### src/rtl/sam_core.sv
// Simple accumulator machine: one-address instruction set, single shared memory port
// with a req/wait handshake, seven-state control sequencer.
module sam_core #(
    parameter int unsigned DW       = 16,
    parameter int unsigned AW       = 12,
    parameter int unsigned PC_STEP  = 2,
    parameter int unsigned RESET_PC = 0
) (
    input  logic          clk,
    input  logic          rst_n,
    output logic [AW-1:0] mem_addr,
    output logic          mem_req,
    output logic          mem_rw,
    output logic [DW-1:0] mem_wdata,
    input  logic [DW-1:0] mem_rdata,
    input  logic          mem_wait,
    output logic [AW-1:0] pc,
    output logic [DW-1:0] ac,
    output logic          halted
);

    typedef enum logic [2:0] {
        S_FETCH,
        S_FETCH_WAIT,
        S_DECODE,
        S_MEM,
        S_MEM_WAIT,
        S_EXEC,
        S_HALT
    } state_e;

    typedef enum logic [2:0] {
        OP_LOAD  = 3'b000,
        OP_STORE = 3'b001,
        OP_ADD   = 3'b010,
        OP_SUB   = 3'b011,
        OP_AND   = 3'b100,
        OP_JMP   = 3'b101,
        OP_JNEG  = 3'b110,
        OP_HALT  = 3'b111
    } opcode_e;

    state_e        state_q, state_d;
    logic [AW-1:0] pc_q, pc_d;
    logic [AW-1:0] mar_q, mar_d;
    logic [DW-1:0] ac_q, ac_d;
    logic [DW-1:0] mbr_q, mbr_d;
    logic [DW-1:0] ir_q, ir_d;
    logic          mem_req_q, mem_req_d;
    logic          mem_rw_q, mem_rw_d;

    opcode_e       opcode;
    logic [AW-1:0] operand;
    logic          xfer_done;
    logic          unused_ir_bits;

    assign opcode    = opcode_e'(ir_q[DW-1 -: 3]);
    assign operand   = ir_q[AW-1:0];
    assign xfer_done = mem_req_q && !mem_wait;
    // IR bits between opcode and operand carry no meaning.
    assign unused_ir_bits = ^ir_q[DW-4:0];

    always_comb begin
        state_d   = state_q;
        pc_d      = pc_q;
        mar_d     = mar_q;
        ac_d      = ac_q;
        mbr_d     = mbr_q;
        ir_d      = ir_q;
        mem_req_d = mem_req_q;
        mem_rw_d  = mem_rw_q;

        case (state_q)
            S_FETCH: begin
                mar_d     = pc_q;
                mem_rw_d  = 1'b1;
                mem_req_d = 1'b1;
                state_d   = S_FETCH_WAIT;
            end

            S_FETCH_WAIT: begin
                if (xfer_done) begin
                    ir_d      = mem_rdata;
                    pc_d      = pc_q + AW'(PC_STEP);
                    mem_req_d = 1'b0;
                    state_d   = S_DECODE;
                end
            end

            S_DECODE: begin
                case (opcode)
                    OP_JMP: begin
                        pc_d    = operand;
                        state_d = S_FETCH;
                    end
                    OP_JNEG: begin
                        if (ac_q[DW-1]) begin
                            pc_d = operand;
                        end
                        state_d = S_FETCH;
                    end
                    OP_HALT: begin
                        state_d = S_HALT;
                    end
                    OP_STORE: begin
                        mbr_d   = ac_q;
                        state_d = S_MEM;
                    end
                    default: begin
                        state_d = S_MEM;
                    end
                endcase
            end

            S_MEM: begin
                mar_d     = operand;
                mem_rw_d  = (opcode != OP_STORE);
                mem_req_d = 1'b1;
                state_d   = S_MEM_WAIT;
            end

            S_MEM_WAIT: begin
                if (xfer_done) begin
                    if (mem_rw_q) begin
                        mbr_d = mem_rdata;
                    end
                    mem_req_d = 1'b0;
                    state_d   = (opcode == OP_STORE) ? S_FETCH : S_EXEC;
                end
            end

            S_EXEC: begin
                case (opcode)
                    OP_LOAD: ac_d = mbr_q;
                    OP_ADD:  ac_d = ac_q + mbr_q;
                    OP_SUB:  ac_d = ac_q - mbr_q;
                    OP_AND:  ac_d = ac_q & mbr_q;
                    default: ac_d = ac_q;
                endcase
                state_d = S_FETCH;
            end

            S_HALT: begin
                state_d = S_HALT;
            end

            default: begin
                state_d = S_FETCH;
            end
        endcase
    end

    always_ff @(posedge clk or negedge rst_n) begin
        if (!rst_n) begin
            state_q   <= S_FETCH;
            pc_q      <= AW'(RESET_PC);
            mar_q     <= '0;
            ac_q      <= '0;
            mbr_q     <= '0;
            ir_q      <= '0;
            mem_req_q <= 1'b0;
            mem_rw_q  <= 1'b1;
        end else begin
            state_q   <= state_d;
            pc_q      <= pc_d;
            mar_q     <= mar_d;
            ac_q      <= ac_d;
            mbr_q     <= mbr_d;
            ir_q      <= ir_d;
            mem_req_q <= mem_req_d;
            mem_rw_q  <= mem_rw_d;
        end
    end

    assign mem_addr  = mar_q;
    assign mem_req   = mem_req_q;
    assign mem_rw    = mem_rw_q;
    assign mem_wdata = mbr_q;
    assign pc        = pc_q;
    assign ac        = ac_q;
    assign halted    = (state_q == S_HALT);

endmodule

### config.mk
export PLATFORM = asap7
export DESIGN_NAME = sam_core
export DESIGN_NICKNAME = d
export VERILOG_FILES = /design/src/rtl/sam_core.sv
export SDC_FILE = /design/constraint.sdc
export NUM_CORES = 1
export LEC_CHECK = 0
export BUFFER_PORTS_ARGS = -buffer_cell BUFx2_ASAP7_75t_R
export CORE_ASPECT_RATIO = 1.75
export CORE_MARGIN = 1
export CORE_UTILIZATION = 61
export CORNER = BC
export CTS_CLUSTER_DIAMETER = 30
export DETAILED_ROUTE_END_ITERATION = 10
export GPL_ROUTABILITY_DRIVEN = 0
export HOLD_SLACK_MARGIN = 6.0
export MAX_ROUTING_LAYER = M5
export PLACE_DENSITY = 0.84
export SYNTH_ARGS = -nofsm -noshare
export SYNTH_HDL_FRONTEND = slang
export SYNTH_SLANG_ARGS = --single-unit
### constraint.sdc
# times in ps, capacitances in fF
create_clock -name clk -period 430 [get_ports clk]
set_input_delay 21.5 -clock clk [delete_from_list [all_inputs] [get_ports clk]]
set_output_delay 21.5 -clock clk [all_outputs]
set_load 2 [all_outputs]
Word-level counts from Yosys, hierarchy flattened
Index checks and enable logic that the tools add are counted.
{"block": "op_classes", "addsub": 3, "n_eq_ne": 21, "muxes": 18, "bitwise": 1, "n_reduce_logical": 18}
{"operator": "12-bit case mux with 2 select lines", "count": 3}
{"operator": "16-bit case mux with 4 select lines", "count": 1}
{"operator": "16-bit two-way mux", "count": 3}
{"operator": "16-bit case mux with 2 select lines", "count": 1}
{"operator": "12-bit two-way mux", "count": 2}
{"operator": "3-bit == test (second input constant)", "count": 7}
{"operator": "3-bit case mux with 6 select lines", "count": 1}
{"operator": "16-bit adder", "count": 1}
{"operator": "16-bit AND", "count": 1}
{"operator": "16-bit subtractor", "count": 1}
{"operator": "12-bit by 2-bit adder with 12-bit output (second input constant)", "count": 1}
{"operator": "3-bit by 2-bit == test with 1-bit output (second input constant)", "count": 4}
{"operator": "3-bit two-way mux", "count": 3}
{"operator": "2-bit inequality test (second input constant)", "count": 4}
{"operator": "2-bit AND reduction", "count": 4}
{"operator": "4-bit AND reduction", "count": 2}
{"operator": "2-bit nonzero test", "count": 4}
{"operator": "3-bit by 1-bit == test with 1-bit output (second input constant)", "count": 2}
{"operator": "3-bit zero test", "count": 2}
{"operator": "3-bit case mux with 2 select lines", "count": 1}
{"operator": "2-bit OR reduction", "count": 3}
{"operator": "1-bit case mux with 2 select lines", "count": 2}
{"operator": "4-bit nonzero test", "count": 1}
{"operator": "3-bit by 1-bit inequality test with 1-bit output (second input constant)", "count": 1}
{"operator": "other kinds (6)", "count": 6}
{"block": "word_totals", "ff_bits": 77, "input_bits": 19}

Logic depth before layout (Yosys ltp)
Gate-level depths: netlist of the first run.
{"block": "logic_depth", "ltp_word": 4, "mapped_depth": 12, "ltp_nobuf": 11}

Worst setup path after synthesis of the first run
OpenSTA, ideal clock, no wires.
{"block": "synth_path", "path_kind": "register to register", "from": "register mbr_q[0], in the netlist mem_wdata[0]", "to": "register ac_q[14], in the netlist ac[14]", "setup_time_ps": 5.0, "arrival_time_ps": 301.6, "t_required_ps": 425.0, "slack_ps": 123.4, "path_stages_with_launch": 12, "n_path_buf": 0, "path_cell_list": "DFFASRHQNx1 -> INVx1 -> OA211x2 -> OR2x2 -> FAx1 -> AND3x1 -> OA221x2 -> OR4x1 -> AO21x2 -> OR5x1 -> OA211x2 -> AO31x2"}
{"block": "synth_between", "elab_chain_len": 2}
{"element": "start: declaration", "line_no": "47", "rtl": "logic [DW-1:0] mbr_q, mbr_d;"}
{"element": "start signal: assignment", "line_no": "168", "rtl": "mbr_q <= mbr_d;"}
{"element": "16-bit subtractor / 16-bit adder (equally long branches)", "line_no": "136, 135"}
{"element": "16-bit case mux with 4 select lines (*)", "line_no": "133", "rtl": "case (opcode)"}
{"element": "end signal: assignment", "line_no": "158", "rtl": "ac_q <= '0;"}
{"element": "end signal: assignment", "line_no": "167", "rtl": "ac_q <= ac_d;"}
{"element": "end: declaration", "line_no": "46", "rtl": "logic [DW-1:0] ac_q, ac_d;"}
Mark *: on every way between the ends. The rest lies on a longest branch, timed or not.
A chain may end at the register's enable or synchronous reset.

Worst setup path in the final report of the first run
{"block": "layout_path", "from": "register mbr_q[1], in the netlist mem_wdata[1]", "to": "register ac_q[13], in the netlist ac[13]"}
Same word-level chain as after synthesis.

==> results of run 1 <==
==> logic make-up (layout without fill, tap and decap cells) <==
group	count (synthesis)	count (layout)
AO/OA/AOI/OAI	257	257
other	1	76
AND/OR/NAND/NOR	221	221
flip-flops	76	76
buffers and inverters	132	199
XOR/XNOR	26	26
adder cells (fa/ha/maj)	6	6
==> metrics by stage <==
step | area, um^2 | setup slack (ps) | hold WS (ps) | utilization, %
2_1_floorplan | 95.8 | 123 | -4.29 | -
3_3_place_gp | 100 | 87.1 | 38.4 | 67.0
3_5_place_dp | 100 | 82.3 | 38.9 | 67.0
4_1_cts | 105 | 80.0 | 6.09 | 70.2
5_1_grt | 105 | 68.7 | 6.24 | 70.3
6_report | 105 | 73.9 | 7.41 | 70.3
==> worst reg2reg max path, stage delays in order, from the launching register on <==
cell and delay [ps]:
DFFASRHQNx1 64, AND4x2 63, AOI221x1 53, OR3x1 30
AND2x2 19, OR4x1 29, OA211x2 28, OA21x2 20
XOR2x2 24, AO21x2 14
==> layout make-up <==
| class | count | area, um^2 | share of cell area [%] |
|---|---|---|---|
| Clock buffer | 14 | 2.62 | 2.50 |
| Clock inverter | 2 | 0.160 | 0.153 |
| Inverter | 73 | 3.19 | 3.04 |
| Multi-Input combinational cell | 510 | 55.3 | 52.6 |
| Sequential cell | 76 | 28.8 | 27.4 |
| Tap cell | 120 | 3.50 | 3.33 |
| Tie cell | 76 | 3.32 | 3.16 |
| Timing Repair Buffer | 110 | 8.24 | 7.83 |
==> state kept, by name, indices dropped and copies added, names as in the netlist <==
register	flops
ir_q	15
mem_addr	12
pc	12
mem_req	1
state_q	3
mem_rw	1
ac	16
mem_wdata	16
==> metal layers <==
| layer | routed length [um] | share of wire [%] | vias to the layer above |
|---|---|---|---|
| M1 | - | - | 2714 |
| M2 | 624 | 29 | 4156 |
| M3 | 1270 | 59 | 536 |
| M4 | 186 | 8.7 | 63 |
| M5 | 70 | 3.3 | 0 |
| M6 | 0 | 0 | 0 |
| M7 | 0 | 0 | - |
==> placed cells by master (no fill, tap or decap), types with 4 or more instances in the layout <==
cell / n
OR4x1: 10
DFFASRHQNx1: 76
AND2x2: 37
XOR2x2: 4
AND4x1: 7
MAJx2: 5
OAI22x1: 8
INVx1: 73
AO32x1: 12
OR2x2: 16
BUFx10: 9
AO221x1: 11
XNOR2x2: 19
AO22x1: 11
AO21x1: 74
BUFx3: 6
AND3x1: 19
BUFx2: 104
OA21x2: 38
AOI22x1: 6
AOI221x1: 4
AOI21x1: 27
OA211x2: 33
OAI21x1: 18
NAND2x1: 67
AOI211x1: 5
TIEHIx1: 76
NOR2x1: 21
OR3x1: 24
==> power breakdown <==
group	internal (mW)	switching [mW]	total, mW
Clock	0.168	0.103	0.271
Combinational	0.897	0.831	1.73
Sequential	0.453	0.218	0.671
==> repair_timing <==
item / 4_1_cts / 5_1_grt
hold buffers: 26 / 0
setup buffers: 0 / 0
hold endpoints to repair: 32 / 0
==> worst paths after layout <==
check,to,slack (ps),cells after the start
max in group asynchronous,mem_wdata[4]$_DFFE_PN0P_,334,3
min in group asynchronous,mem_addr[9]$_DFFE_PN0P_,17,2
setup reg to reg,ac[13]$_DFFE_PN0P_,74,9
hold reg to reg,mem_rw$_DFFE_PN1P_,40,1
hold / removal,mem_req$_DFFE_PN0P_,7,3
setup / recovery,ac[13]$_DFFE_PN0P_,74,9
==> results.json, run 1 <==
{
  "status": "finished, final reports clean",
  "synth-xor-area-share_pct": 4.55,
  "start_util_pct": 61.9,
  "io-pin-count": 78,
  "synth_comb_area_leader": "compound AO/OA/AOI/OAI gates",
  "ys_seq_area_share_pct": 31.1,
  "grt_use_m2_pct": 23.8,
  "use_m4_pct": 1.71,
  "critPathCaptureType": "register",
  "synthAdderAreaFrac_pct": 0.930,
  "fin_crit_ps": 356,
  "startpoint_type": "register",
  "rows": 60,
  "synth_compound_gate_area_share_pct": 31.8,
  "clock.fmax_mhz": 2810,
  "min-delay-start": "mem_wait",
  "path_clk_slew_ps": 11,
  "slew_headroom_pct": 43.5,
  "antenna_cells": 0,
  "startpoint": "mem_wdata[1]$_DFFE_PN0P_",
  "setup-violations-final": 0,
  "worstPathArrival_ps": 391,
  "crit_chain": "AND4x2 -> AOI221x1 -> OR3x1 -> AND2x2 -> OR4x1 -> OA211x2 -> OA21x2 -> XOR2x2 -> AO21x2",
  "syn_avg_cell_area_um2": 0.129,
  "rsz0062_at_grt": "false",
  "worstSkewPairLatency_ps": 49,
  "yosysMostFrequentCell": "DFFASRHQNx1",
  "dr.pass1.iters": 4,
  "peakVddDrop_uv": 7150,
  "powerDensity_nw_per_um2": 25400,
  "m3_usage_pct": 30.4,
  "yosysTopAreaCellShare_pct": 31.1,
  "clk_path_buf_depth": 2,
  "coreArea_um2": 150,
  "drv_cap": 0,
  "crit_fanout": 20,
  "dp_hpwl_um": 1670,
  "synth_common_cells": "DFFASRHQNx1, AO21x1, INVx1",
  "drc": 0,
  "hp-class": "in2reg",
  "grt_pass1_wl_um": 3350,
  "synth_cell_types": 50,
  "wl_per_cell_um": 2.19,
  "synth-simple-area-share_pct": 22.5,
  "synth_area_leader_cell": "DFFASRHQNx1",
  "vias": 7469,
  "dieHeight_um": 18.3,
  "tightest_slew_ps": 181,
  "crit_family": "simple AND/OR/NAND/NOR gates",
  "grt-ovfl-total": 0,
  "synthTopCellsByArea": "DFFASRHQNx1, AO21x1, NAND2x1, OA21x2, OA211x2",
  "fin_crit_sh_pct": 82.8,
  "synth_area_um2": 92.5,
  "synth_seq_cells": 76,
  "synth_top_flop_cell": "DFFASRHQNx1",
  "ant_nets": 0,
  "drive_gt1_share_pct": 34.6,
  "synthCells": 719,
  "cp.required_ps": 465,
  "root_buffer": "BUFx4",
  "async_reset_ff_share_pct": 100,
  "syn2layout_area_growth_pct": 13.6,
  "htreeDepth": 3,
  "first_global_vias": 6854,
  "power_leakage_nw": 58.7,
  "final_cells": 981,
  "path_class": "reg2reg",
  "cts_made_buffers": 9,
  "cts-resized-gates": 0,
  "clkSinkCount": 76,
  "drv_slew": 0,
  "fillCellCount": 775,
  "nets": 876,
  "cp_slowest_cell": "DFFASRHQNx1",
  "wirelength_um": 2150,
  "top_usage_layer": "M3",
  "drt_iter0_markers": 225,
  "crit_buf_inv": 0,
  "grt_use_total_pct": 16.3,
  "tns_ps": 0,
  "r2r_start": "mem_wdata[1]$_DFFE_PN0P_",
  "dp.cells": 938,
  "vias_per_cell": 7.61,
  "clock-skew-final_ps": 3.17,
  "cts_tree": "done",
  "synth_warnings": 1,
  "crit_path_max_incr_delay_ps": 64,
  "hold_viol": 0,
  "die_area_um2": 207,
  "portBuffers": 77,
  "total_power_mw": 2.67,
  "grt_max_degree": 51,
  "die_w_um": 11.3
}
(Power assumes the default switching activity.)
==> run 2: changes to the inputs <==
Settings changed: CORE_UTILIZATION 61 to 60, PLACE_DENSITY 0.84 to 0.83.
Clock period 430 ps to 360 ps, I/O delays scaled along.
==> run 2 against run 1 <==
Via count decreased by 1.4%. Core utilization grew 0.093 points. Sequential share of layout area down 0.35 points. Largest power group unchanged. Design area up 1.3%. Sequential power up 14%. Combinational power rose by 23%. Total power grew 20%. Flip-flop and latch count unchanged. Fmax increased by 4.0%. First-iteration DRC count is 36% lower. Count of clock-buffer cells in the layout stayed put. Clock skew is 0.41 ps lower.
==> results.json, run 2 (synthesis gave the netlist of run 1 again) <==
{
  "power_leakage_nw": 59.7,
  "portBuffers": 77,
  "hold_viol": 0,
  "worstPathArrival_ps": 386,
  "tightest_slew_ps": 136,
  "dp.cells": 953,
  "layout_commonest_cell": "BUFx2",
  "hp-class": "in2reg",
  "coreArea_um2": 151,
  "drc": 0,
  "path_class": "reg2reg",
  "cts_setup_buffers": 0,
  "dr.pass1.iters": 4,
  "fin_crit_ps": 343,
  "holdPathStages": 4,
  "root_buffer": "BUFx4",
  "fin_util_pct": 70.4,
  "worst_slack_ps": 17.5,
  "hold_ws_ps": 8.89,
  "drv_cap": 0,
  "status": "finished, final reports clean",
  "final_cell_mix": "BUFx2, DFFASRHQNx1, TIEHIx1",
  "start_util_pct": 61.1,
  "cp_slowest_cell": "AND4x2",
  "slew_headroom_pct": 57.6,
  "total_power_mw": 3.21,
  "htreeDepth": 3,
  "dp_hpwl_um": 1680,
  "fin_crit_sh_pct": 95.1,
  "drive_gt1_share_pct": 35.9,
  "ctsHoldBuffers": 31,
  "clock.fmax_mhz": 2920,
  "critPathCaptureType": "register",
  "dpl_cell_area_um2": 102,
  "cts_made_buffers": 9,
  "antenna_cells": 0,
  "final_area_um2": 107,
  "drv_slew": 0,
  "cp.required_ps": 404,
  "wirelength_um": 2170,
  "syn2layout_area_growth_pct": 15.1,
  "wl_per_cell_um": 2.17,
  "rr_worst_depth": 9,
  "io-pin-count": 78,
  "vias_per_cell": 7.38,
  "cts_tree": "done",
  "drt_iter0_markers": 144,
  "die_w_um": 11.4,
  "vias": 7363,
  "dieHeight_um": 18.4,
  "clk_path_buf_depth": 2,
  "rows": 60,
  "crit_fanout": 20,
  "crit_chain": "AND4x2 -> AOI221x1 -> OR3x1 -> AND2x4 -> OR4x1 -> AO21x2 -> OR5x1 -> OA211x2 -> AO31x2",
  "rsz0062_at_grt": "false",
  "tns_ps": 0,
  "worstSkewPairLatency_ps": 49,
  "cts-resized-gates": 0,
  "setup-violations-final": 0,
  "path_clk_slew_ps": 10,
  "first_global_vias": 6850,
  "startpoint_type": "register",
  "ant_nets": 0,
  "grt_max_degree": 34,
  "die_area_um2": 210,
  "powerDensity_nw_per_um2": 30100,
  "grt-ovfl-total": 0,
  "grt_use_total_pct": 16.4,
  "crit_path_max_incr_delay_ps": 62,
  "grt_pass1_wl_um": 3380,
  "peakVddDrop_uv": 9320,
  "final_cells": 998,
  "clkSinkCount": 76,
  "clock-skew-final_ps": 2.75,
  "place_ws_ps": 26.1,
  "nets": 895
}
## run 2: power by group
group / internal (mW) / switching (mW)
sequential: 0.540 / 0.225
clock: 0.204 / 0.115
combinational: 1.10 / 1.03
## run 2: critical path: cells and delay by family (launching register included)
family / cells / cell delay, ps
compound gates: 4 / 107
flops: 1 / 59
simple gates: 5 / 165
## run 2: path summary, 6_finish.rpt
kind	startpoint	to	slack (ps)
setup reg to reg	mem_wdata[0]$_DFFE_PN0P_	ac[14]$_DFFE_PN0P_	17
min in group asynchronous	rst_n	mem_rw$_DFFE_PN1P_	16
max in group asynchronous	rst_n	ir_q[14]$_DFFE_PN0P_	296
setup / recovery	mem_wdata[0]$_DFFE_PN0P_	ac[14]$_DFFE_PN0P_	17
hold / removal	mem_rdata[11]	ir_q[11]$_DFFE_PN0P_	9
hold reg to reg	mem_rw$_DFFE_PN1P_	mem_rw$_DFFE_PN1P_	40
## run 2: layer usage
| layer | vias to the layer above | track usage [%] | wire, um |
|---|---|---|---|
| M1 | 2748 | - | - |
| M2 | 4076 | 23.9 | 633 |
| M3 | 479 | 30.9 | 1280 |
| M4 | 60 | 1.75 | 193 |
| M5 | 0 | 3.27 | 63 |
| M6 | 0 | - | 0 |
| M7 | - | - | 0 |
## run 2: area by class of cell
cell class                      count  area, um^2
Fill cell                         804        44.8
Tap cell                          120        3.50
Sequential cell                    76        28.8
Tie cell                           76        3.32
Inverter                           73        3.19
Timing Repair Buffer              129        9.71
Clock buffer                       14        2.68
Multi-Input combinational cell    510        55.3
==> run 3: changes to the inputs <==
==> constraint.sdc (replaced) <==
# times in ps, capacitances in fF
create_clock -name clk -period 360 [get_ports clk]
set_input_delay 54 -clock clk [delete_from_list [all_inputs] [get_ports clk]]
set_output_delay 54 -clock clk [all_outputs]
set_load 2 [all_outputs]
==> run 3 against run 2 <==
Design area shrank 2.5%. Die area is the same. Final cell count shrank 2.9%. Combinational power is essentially flat. Largest power group unchanged. Highest routed layer unchanged.
==> results.json, run 3 (synthesis gave the netlist of run 1 again) <==
{
  "wirelength_um": 2110,
  "layout_commonest_cell": "BUFx2",
  "tightest_slew_ps": 135,
  "fin_crit_ps": 339,
  "wl_m3_um": 1230,
  "worstSkewPairLatency_ps": 48,
  "grt-ovfl-total": 0,
  "cts_tree": "done",
  "hold_viol": 0,
  "dieHeight_um": 18.4,
  "fillCellCount": 819,
  "root_buffer": "BUFx4",
  "coreArea_um2": 151,
  "fin_crit_sh_pct": 94.3,
  "clkSinkCount": 76,
  "fin_util_pct": 68.6,
  "vias_per_cell": 7.50,
  "setup-violations-final": 0,
  "die_area_um2": 210,
  "cts-resized-gates": 0,
  "peakVddDrop_uv": 9890,
  "drv_slew": 0,
  "die_w_um": 11.4,
  "htreeDepth": 3,
  "drv_cap": 0,
  "start_util_pct": 61.1,
  "grt_use_total_pct": 16.0,
  "drt_iter0_markers": 216,
  "antenna_cells": 0,
  "first_global_vias": 6582,
  "critPathCaptureType": "register",
  "path_class": "reg2reg",
  "tns_ps": 0,
  "power_leakage_nw": 57.8,
  "portBuffers": 77,
  "ctsHoldBuffers": 0,
  "ant_nets": 0,
  "final_cell_mix": "BUFx2, DFFASRHQNx1, TIEHIx1",
  "crit_fanout": 20,
  "dr.max_layer_used": "M5",
  "cts_made_buffers": 9,
  "multi_input_area_um2": 55.3,
  "dp_hpwl_um": 1680,
  "cts_setup_buffers": 0,
  "clock.fmax_mhz": 2950,
  "clock-skew-final_ps": 3.47,
  "rsz0062_at_grt": "false",
  "path_clk_slew_ps": 18,
  "io-pin-count": 78,
  "powerDensity_nw_per_um2": 30300,
  "nets": 864,
  "hp-class": "in2async",
  "grt_max_degree": 34,
  "grt_pass1_wl_um": 3300,
  "slew_headroom_pct": 57.8,
  "rows": 60,
  "worstPathArrival_ps": 373,
  "rr_worst_depth": 9,
  "clk_path_buf_depth": 2,
  "startpoint_type": "register",
  "drive_gt1_share_pct": 33.7,
  "seqCellArea_um2": 28.8,
  "syn2layout_area_growth_pct": 12.2,
  "drc": 0,
  "vias": 7266,
  "wl_m4_um": 207,
  "cp.required_ps": 394,
  "wl_per_cell_um": 2.18,
  "status": "finished, final reports clean",
  "dr.pass1.iters": 4,
  "wirelength_m2_um": 604
}
-- run 3: worst max-delay path, cell delays in order (launching register included) --
cell,delay (ps)
DFFASRHQNx1,60
AND4x2,61
AO32x1,44
NOR2x1,16
MAJx2,24
OR3x1,23
OA211x2,32
OA21x2,19
XOR2x2,24
AO21x2,14
-- run 3: final timing paths --
check	from	endpoint	slack, ps
worst max-delay path	mem_wdata[0]$_DFFE_PN0P_	ac[13]$_DFFE_PN0P_	21
worst min-delay path	rst_n	mem_addr[3]$_DFFE_PN0P_	18
worst max register to register	mem_wdata[0]$_DFFE_PN0P_	ac[13]$_DFFE_PN0P_	21
worst min register to register	mem_rw$_DFFE_PN1P_	mem_rw$_DFFE_PN1P_	40
max in group asynchronous	rst_n	ac[5]$_DFFE_PN0P_	276
min in group clk	mem_rdata[1]	ir_q[1]$_DFFE_PN0P_	19
-- run 3: per-layer routing --
metal  vias to the layer above  global-route usage [%]
M3                         527                    29.6
M1                        2689                       -
M5                           0                    3.41
M2                        3993                    23.9
M4                          57                    1.85
M6                           0                       -
M7                           -                       -
-- run 3: cell type report --
type                       count  area share, %
clock buffer                  15           2.12
clock inverter                 1         0.0702
inverter                      73           3.07
multi-input combinational    510           53.3
sequential                    76           27.7
tap                          120           3.37
tie                           76           3.20
timing repair buffer          98           7.17
-- run 3: report_power, final --
part | total, mW | internal [mW] | leakage, nW | switching (mW)
registers | 0.763 | 0.538 | 8.96 | 0.225
clock network | 0.272 | 0.160 | 1.95 | 0.112
logic | 2.11 | 1.09 | 46.9 | 1.02
-- run 3: per-stage QoR --
stage	area (um^2)	worst slack, ps	cells	hold WS [ps]	total power [mW]
5_1_grt	104	14.0	969	16.4	3.24
6_report	104	20.6	969	18.1	3.15
3_3_place_gp	102	34.0	953	38.7	2.83
2_1_floorplan	95.8	53.4	794	28.2	2.60
3_5_place_dp	102	27.2	953	39.4	2.87
4_1_cts	104	23.6	969	18.0	3.13
